`config.mk`:
```
export PLATFORM = asap7
export DESIGN_NAME = spi_slave_if
export DESIGN_NICKNAME = d
export VERILOG_FILES = /design/src/rtl/spi_slave_if.sv
export SDC_FILE = /design/constraint.sdc
export NUM_CORES = 1
export LEC_CHECK = 0
export ABC_AREA = 0
export BUFFER_PORTS_ARGS = -buffer_cell BUFx2_ASAP7_75t_R
export CORE_AREA = 2 2 10.6 10.8
export CORNER = BC
export CTS_CLUSTER_DIAMETER = 10
export DETAILED_ROUTE_END_ITERATION = 12
export DIE_AREA = 0 0 12.6 12.8
export PLACE_DENSITY = 0.59
export SLEW_MARGIN = 20
export SYNTH_ARGS = -nofsm -noshare
export SYNTH_HDL_FRONTEND = slang
export SYNTH_SLANG_ARGS = --single-unit
```
`constraint.sdc`:
```
# times in ps, capacitances in fF
create_clock -name clk -period 400 [get_ports clk]
set_clock_uncertainty 5 [all_clocks]
set_input_delay 120 -clock clk [delete_from_list [all_inputs] [get_ports clk]]
set_output_delay 120 -clock clk [all_outputs]
set_load 0.5 [all_outputs]
```
`src/rtl/spi_slave_if.sv`:
```
// SPI slave front end: deserialises 10-bit command/address/data words from MOSI for the RAM and returns read bytes on MISO.
// Latency: rx_valid one cycle after the 10th data bit; MISO carries bit 7 one cycle after tx_valid.
// No backpressure: the master owns the pace; a high SS_n aborts the frame at once and any partial word is dropped.
module spi_slave_if #(
    parameter int WORD_W = 10,
    parameter int DATA_W = 8
) (
    input  logic              clk,
    input  logic              rst_n,
    input  logic              SS_n,
    input  logic              MOSI,
    output logic              MISO,
    output logic [WORD_W-1:0] rx_data,
    output logic              rx_valid,
    input  logic [DATA_W-1:0] tx_data,
    input  logic              tx_valid
);

    localparam int CNT_W = $clog2(WORD_W + 1);
    localparam int TXC_W = $clog2(DATA_W + 1);
    localparam logic [CNT_W-1:0] LAST_BIT  = CNT_W'(WORD_W - 1);
    localparam logic [CNT_W-1:0] WORD_DONE = CNT_W'(WORD_W);
    localparam logic [TXC_W-1:0] TX_DONE   = TXC_W'(DATA_W);

    typedef enum logic [2:0] {
        IDLE,
        CHK_CMD,
        WRITE,
        READ_ADD,
        READ_DATA
    } state_t;

    state_t            state;
    state_t            state_nxt;
    logic [CNT_W-1:0]  bit_cnt;
    logic [WORD_W-2:0] rx_shift;
    logic [DATA_W-2:0] tx_shift;
    logic [TXC_W-1:0]  tx_cnt;
    logic              rd_addr_seen;
    logic              in_rx;

    assign in_rx = !SS_n && (state == WRITE || state == READ_ADD || state == READ_DATA);

    always_ff @(posedge clk or negedge rst_n) begin
        if (!rst_n) begin
            state <= IDLE;
        end else begin
            state <= state_nxt;
        end
    end

    always_comb begin
        state_nxt = state;
        case (state)
            IDLE: begin
                if (!SS_n) state_nxt = CHK_CMD;
            end
            CHK_CMD: begin
                // The decision bit only steers the FSM; it never enters the word.
                if (SS_n)              state_nxt = IDLE;
                else if (!MOSI)        state_nxt = WRITE;
                else if (rd_addr_seen) state_nxt = READ_DATA;
                else                   state_nxt = READ_ADD;
            end
            default: begin
                if (SS_n) state_nxt = IDLE;
            end
        endcase
    end

    always_ff @(posedge clk or negedge rst_n) begin
        if (!rst_n) begin
            bit_cnt      <= '0;
            rx_shift     <= '0;
            rx_data      <= '0;
            rx_valid     <= 1'b0;
            rd_addr_seen <= 1'b0;
            tx_shift     <= '0;
            tx_cnt       <= '0;
            MISO         <= 1'b0;
        end else begin
            rx_valid <= 1'b0;
            if (!in_rx) begin
                // Idle, decision cycle or abort: start the next frame from scratch.
                bit_cnt <= '0;
                tx_cnt  <= '0;
                MISO    <= 1'b0;
            end else if (bit_cnt != WORD_DONE) begin
                rx_shift <= {rx_shift[WORD_W-3:0], MOSI};
                bit_cnt  <= bit_cnt + CNT_W'(1);
                if (bit_cnt == LAST_BIT) begin
                    rx_data  <= {rx_shift, MOSI};
                    rx_valid <= 1'b1;
                    if (state == READ_ADD)  rd_addr_seen <= 1'b1;
                    if (state == READ_DATA) rd_addr_seen <= 1'b0;
                end
            end else if (state == READ_DATA) begin
                // Word received; bits past the 10th are ignored and only the read byte moves.
                if (tx_cnt == '0) begin
                    if (tx_valid) begin
                        MISO     <= tx_data[DATA_W-1];
                        tx_shift <= tx_data[DATA_W-2:0];
                        tx_cnt   <= TXC_W'(1);
                    end
                end else if (tx_cnt != TX_DONE) begin
                    MISO     <= tx_shift[DATA_W-2];
                    tx_shift <= {tx_shift[DATA_W-3:0], 1'b0};
                    tx_cnt   <= tx_cnt + TXC_W'(1);
                end else begin
                    MISO <= 1'b0;
                end
            end
        end
    end

endmodule

```
==> results of run 1 <==
[state kept, by name, indices dropped and copies added (netlist names)]
| register | count |
|---|---|
| MISO | 1 |
| bit_cnt | 4 |
| rd_addr_seen | 1 |
| rx_data | 10 |
| rx_shift | 9 |
| rx_valid | 1 |
| state | 3 |
| tx_cnt | 4 |
| tx_shift | 7 |
[cell families (layout without fill, tap and decap cells)]
| family | count (synthesis) | after routing | share of synthesized area [%] |
|---|---|---|---|
| other | 1 | 40 | 0.1542 |
| AO/OA/AOI/OAI | 46 | 46 | 17.69 |
| flip-flops | 40 | 40 | 53.47 |
| XOR/XNOR | 2 | 2 | 1.131 |
| AND/OR/NAND/NOR | 68 | 68 | 21.80 |
| buffers and inverters | 29 | 55 | 5.758 |
[per-stage QoR]
| stage | hold WS [ps] | setup slack (ps) | power (W) |
|---|---|---|---|
| 4_1_cts | 36.08 | 161.4 | 0.0002858 |
| 3_3_place_gp | 35.95 | 125.9 | 0.0002094 |
| 6_report | 34.93 | 163.4 | 0.0002835 |
| 2_1_floorplan | 34.52 | 145.8 | 0.0002015 |
| 3_5_place_dp | 36.17 | 121.0 | 0.0002095 |
| 5_1_grt | 38.28 | 155.8 | 0.0002960 |
[power by group through the flow]
stage               Sequential, W   Clock, W  Combinational [W]
global route             0.000165  0.0000864          0.0000442
floorplan                0.000164          0          0.0000375
global placement         0.000168          0          0.0000416
CTS                      0.000164  0.0000802          0.0000417
detailed placement       0.000168          0          0.0000417
finish                   0.000163  0.0000785          0.0000416
[per-layer routing]
| metal | global-route usage (%) | routed length (um) | vias to the layer above |
|---|---|---|---|
| M4 | 2.029 | 48 | 11 |
| M3 | 6.984 | 208 | 74 |
| M1 | - | - | 697 |
| M7 | 0 | 0 | - |
| M6 | 0 | 0 | 0 |
| M2 | 7.996 | 178 | 960 |
| M5 | 0.9054 | 10 | 0 |
[layout by cell type (no fill, tap or decap)]
cell,instances
AND4x2,1
XNOR2x2,1
INVx4,1
AND3x1,10
OR2x2,2
INVx3,1
NAND2x1,13
OR5x1,1
OR3x4,1
OA211x2,2
OAI22x1,1
XOR2x2,1
BUFx2,29
DFFASRHQNx1,40
AND2x2,21
NOR2x1,8
OR4x2,3
INVx1,20
INVx5,1
AO21x1,8
TIEHIx1,40
OAI21x1,4
OA21x2,10
OR3x1,5
INVx2,3
OR4x1,1
AND4x1,2
AOI21x1,21
[cell usage after synthesis, drive strengths merged (3+ instances only)]
cell type,n
BUF,6
AND4,3
OAI21,4
AND2,21
NOR2,8
OA21,10
OR4,4
DFFASRHQN,40
AND3,10
AO21,8
AOI21,21
NAND2,13
INV,23
OR3,6
[critical path: stages, from the launching register on]
cell,delay [ps]
DFFASRHQNx1,49
INVx1,8
BUFx2,13
[cell type report]
type	count	area, um^2	area share (%)
flip-flops and latches	40	15.16	44.96
multi-input cells	116	11.52	34.15
well taps	64	1.866	5.534
repair buffers	24	1.750	5.188
tie cells	40	1.750	5.188
inverters	23	1.050	3.113
clock buffers	5	0.3645	1.081
clock inverters	3	0.2624	0.7782
[final timing paths]
| check | from | to | slack (ps) | cells after the start |
|---|---|---|---|---|
| hold / removal | rx_shift[0]$_DFFE_PN0P_ | rx_data[1]$_DFFE_PN0P_ | 35 | 1 |
| max in group asynchronous | rst_n | rx_data[8]$_DFFE_PN0P_ | 261 | 1 |
| min in group asynchronous | rst_n | bit_cnt[2]$_DFFE_PN0P_ | 89 | 1 |
| setup / recovery | rx_data[1]$_DFFE_PN0P_ | rx_data[1] | 163 | 2 |
| hold reg to reg | rx_shift[0]$_DFFE_PN0P_ | rx_data[1]$_DFFE_PN0P_ | 35 | 1 |
| setup reg to reg | tx_cnt[2]$_DFFE_PN0P_ | tx_cnt[2]$_DFFE_PN0P_ | 171 | 5 |
==> results.md, run 1 <==
* Worst skew pair latency at 41 ps
* Status: completed
* # resized after CTS at 0
* First-pass GRT wire length at 788 um
* H-tree Lvls at 2
* Tmin final at 236.6 ps
* IO Count at 25
* Hold crit path type: flip-flop to flip-flop
* Post-Syn Instances at 186
* Async S/R FF share, synth at 100.0%
* CTS Hold Bufs at 0
* Clk sinks at 40
* CTS tree: done
* Max-slew violation count at 0
* Fill cell count at 388
* PwrDens at 8407 nW/um^2
* Sequential power share at 57.7%
* Syn. warnings at 1
* Vias in the first global route at 1655
* CTS root buffer: BUFx2
* Slew of the pin with the lowest slew margin at 149.5 ps
* DR pass1 iterations at 2
* DRT antenna net count at 0
* CP Capture Type: output port
* Final cell area excluding filler cells at 33.72 um^2
* Comb pwr share at 14.7%
* NetSw at 0.00009912 W
* FMAX at 4227 MHz
* Sw frac at 34.96%
* DP HPWL at 334.4 um
* Final hold vios at 0
* Synth Cell Area at 28.36 um^2
* Clock transition at path regs at 32 ps
* Die area at 161.3 um^2
* Post-CTS Setup Bufs at 0
* Util after Layout at 45.75%
* 1st-iter DRT viols at 74
* Max-cap violation count at 0
* RSZ-0062 raised after global routing: false
* Port Buffers at 24
* Final period util at 59.14%
* Drt wl/cell at 1.416 um
* Synth top area cells: DFFASRHQNx1 (53%), AOI21x1 (8.6%), AND2x2 (6.5%), NAND2x1 (4.0%), OA21x2 (3.6%)
* Internal power at 0.0001844 W
* Die W at 12.60 um
* CTS Buf Count at 5
* Flops & latches, synth at 40
* Clock Power Share at 27.7%
* LEAKAGE at 16.74 nW
* Deepest clock path buffer count at 2
* Cell taking the most area after synthesis: DFFASRHQNx1
* Layout cell share with drive strength beyond 1 at 30.68%
* Largest net degree at the start of global routing at 41
* Finished Layout Cells at 315
* Vias per inst at 5.530
* Tot GR Track Use at 3.663%
* Ant diodes at 0
* Arrival time worst endpoint at 112 ps
* # setup viols final at 0
* Top_reg_cell synth: DFFASRHQNx1
* P&R area growth vs syn at 18.92%
* Required time worst endpoint at 275 ps
* Synth top area share at 53.47%
* Slew margin rel. at 53.28%
* Final wirelength at 446 um
* Die Span Y at 12.80 um
* Avg Cell Area, Syn at 0.1525 um^2
* DRC violations left at 0
* Post-DP Area at 33.10 um^2
* Cell Rows at 32
* Setup Total Neg Slack at 0 ps
* Starting density of the core at 38.47%
* Core footprint at 73.72 um^2
* VDD IR-drop max at 1.883 mV
* Placed insts at 307
* Yosys cell types at 26
* Register area share after synthesis at 53.47%
* Worst-path fanout max at 2
* Setup CP Type: flip-flop to output port
* Total grt overflow at 0
* Crit path launch type: flip-flop
* GPL Wtd Cong at 0.5226
* Nets at 263
* DR vias at 1742
Power figures use the tool's default switching activity.
==> run 2, diff against run 1 <==
==> constraint.sdc (replaced) <==
# times in ps, capacitances in fF
create_clock -name clk -period 243 [get_ports clk]
set_clock_uncertainty 5 [all_clocks]
set_input_delay 72.9 -clock clk [delete_from_list [all_inputs] [get_ports clk]]
set_output_delay 72.9 -clock clk [all_outputs]
set_load 0.5 [all_outputs]
==> run 2 against run 1 <==
Via count decreased by 0.17%. Non-clock buffer count grew 4. Sequential power grew 64%. Die area unchanged. Hold slack got worse by 4.0 ps. Global-route usage down 0.13 points. Total power up 69%. Sequential share of layout area down 0.58 points. Count of clock-buffer cells in the layout up 1. Critical path depth is 3 higher. Final cell count up 1.3%. Critical endpoint is now tx_shift[2]$_DFFE_PN0P_. Largest cell class unchanged.
==> results.md, run 2 (synthesis gave the netlist of run 1 again) <==
* Status: completed
* Slew of the pin with the lowest slew margin at 133.9 ps (-15.61 ps)
* WL M4 at 46 um (-4.2%)
* CP Capture Type: flip-flop
* RSZ-0062 raised after global routing: false
* Drt wl/cell at 1.420 um (+0.30%)
* Util after Layout at 46.34% (+0.59 points)
* M3 wire len at 201 um (-3.4%)
* Final hold vios at 0 (unchanged)
* DR vias at 1739 (-0.17%)
* Worst hold start: SS_n
* DRT antenna net count at 0 (unchanged)
* PwrDens at 14050 nW/um^2 (+67%)
* CTS Buf Count at 5 (unchanged)
* Die area at 161.3 um^2 (unchanged)
* Top reg by flops: rx_data
* Arrival time worst endpoint at 233 ps (+122 ps)
* H-tree Lvls at 2 (unchanged)
* R2r setup slk at 33 ps (-139 ps)
* Starting density of the core at 38.47% (unchanged)
* Slew margin rel. at 58.16% (+4.9 points)
* DP HPWL at 334.8 um (+0.12%)
* Max-cap violation count at 0 (unchanged)
* Worst-path cell chain: INVx2 -> OR4x2 -> OR4x2 -> NAND2x1 -> OA21x2
* Vias per inst at 5.451 (-1.4%)
* CTS root buffer: BUFx2
* GPL Wtd Cong at 0.5274 (+0.92%)
* Crit-path max cell delay at 59 ps (+11 ps)
* Setup Total Neg Slack at 0 ps (unchanged)
* Cell Rows at 32 (unchanged)
* LEAKAGE at 17.31 nW (+3.4%)
* DRC violations left at 0 (unchanged)
* Cell mode on critical path: OR4x2
* Final wirelength at 453 um (+1.6%)
* RR Startpoint: bit_cnt[0]$_DFFE_PN0P_
* Final period util at 86.52%
* Die W at 12.60 um (unchanged)
* Worst-path fanout max at 14 (+12)
* Ant diodes at 0 (unchanged)
* CTS Hold Bufs at 0 (unchanged)
* Layout cell share with drive strength beyond 1 at 31.76% (+1.1 points)
* Required time worst endpoint at 266 ps (-9 ps)
* Tmin final at 210.2 ps
* CTS tree: done
* # setup viols final at 0 (unchanged)
* Largest regs: rx_data x10, rx_shift x9, tx_shift x7
* Deepest clock path buffer count at 2 (unchanged)
* VDD IR-drop max at 3.182 mV (+69%)
* Port Buffers at 24 (unchanged)
* Total grt overflow at 0 (unchanged)
* DR pass1 iterations at 2 (unchanged)
* # resized after CTS at 0 (unchanged)
* Worst skew pair latency at 40 ps (about the same)
* Commonest non-fill, non-tap cells in the layout: DFFASRHQNx1 (40), TIEHIx1 (40), BUFx2 (29)
* FMAX at 4757 MHz
* P&R area growth vs syn at 20.46%
* Max-slew violation count at 0 (unchanged)
* Post-CTS Setup Bufs at 0 (unchanged)
* Worst Hold Depth at 2 (+1)
* Fill cell count at 407 (+4.9%)
* Worst Setup SP: bit_cnt[0]$_DFFE_PN0P_
* Largest net degree at the start of global routing at 41 (unchanged)
* Core footprint at 73.72 um^2 (unchanged)
* Die Span Y at 12.80 um (unchanged)
* IO Count at 25 (unchanged)
* Clock transition at path regs at 28 ps (-4 ps)
* Hold crit path type: input pin to flip-flop
* M2 Routed Length at 192 um (+7.9%)
* Critical-path top delay cell: DFFASRHQNx1
* 1st-iter DRT viols at 30 (-59%)
* Tot GR Track Use at 3.530% (-0.13 points)
* Setup CP Type: flip-flop to flip-flop
* Clk sinks at 40 (unchanged)
* Worst R2R Path Depth at 5 (unchanged)
* Max reg flops at 10 (unchanged)
* Nets at 267 (+1.5%)
* Vias in the first global route at 1657 (+0.12%)
* Crit path launch type: flip-flop
* First-pass GRT wire length at 760 um (-3.6%)
## run 2: cell count changes in the layout (fill, tap and decap cells not counted)
cell	change
INVx5	-1
INVx4	+1
BUFx8	+1
INVx3	-1
BUFx3	+4
## run 2: per-layer routing
metal / GRT usage, % / up-vias / share of wire [%]
M7: 0 / - / 0
M6: 0 / 0 / 0
M5: 1.081 / 0 / 2.9
M4: 2.174 / 11 / 10
M3: 6.422 / 57 / 44
M2: 7.686 / 966 / 42
M1: - / 705 / -
## run 2: path summary, 6_finish.rpt
check | to
max | tx_shift[2]$_DFFE_PN0P_
min | state[2]$_DFFE_PN0P_
max reg2reg | tx_shift[2]$_DFFE_PN0P_
min reg2reg | rx_data[1]$_DFFE_PN0P_
max in group asynchronous | state[2]$_DFFE_PN0P_
min in group asynchronous | rx_data[7]$_DFFE_PN0P_
## run 2: cell type report
type,count,area (um^2),share of cell area [%]
sequential,40,15.16,44.39
multi-input combinational,116,11.52,33.72
tap,64,1.866,5.463
inverter,23,1.050,3.073
timing repair buffer,28,2.100,6.146
clock inverter,2,0.1750,0.5122
tie,40,1.750,5.122
clock buffer,6,0.5395,1.579
## run 2: critical path, delay by kind of cell, from the launching register on
| family | cells | cell delay [ps] |
|---|---|---|
| and+or+nand+nor | 3 | 106 |
| buffers and inverters | 1 | 9 |
| AOI/OAI and AO/OA | 1 | 17 |
| DFF | 1 | 59 |
## run 2: power by group
part           switching [W]  internal [W]  leakage (nW)  total (W)
sequential         0.0000331      0.000234          4.73   0.000267
clock              0.0000874     0.0000520         0.500   0.000139
combinational      0.0000388     0.0000345          12.1  0.0000733
## run 2: per-stage QoR
step           hold WS, ps  setup WS (ps)  power [W]  cells  instance area, um^2
6_report             30.93          32.77  0.0004799    319                34.16
2_1_floorplan        34.52          35.93  0.0003316    225                30.06
4_1_cts              29.42          32.02  0.0004835    319                34.16
3_5_place_dp         36.69          30.08  0.0003476    311                33.45
5_1_grt              28.24          25.89  0.0004969    319                34.16
3_3_place_gp         35.87          31.32  0.0003476    311                33.45
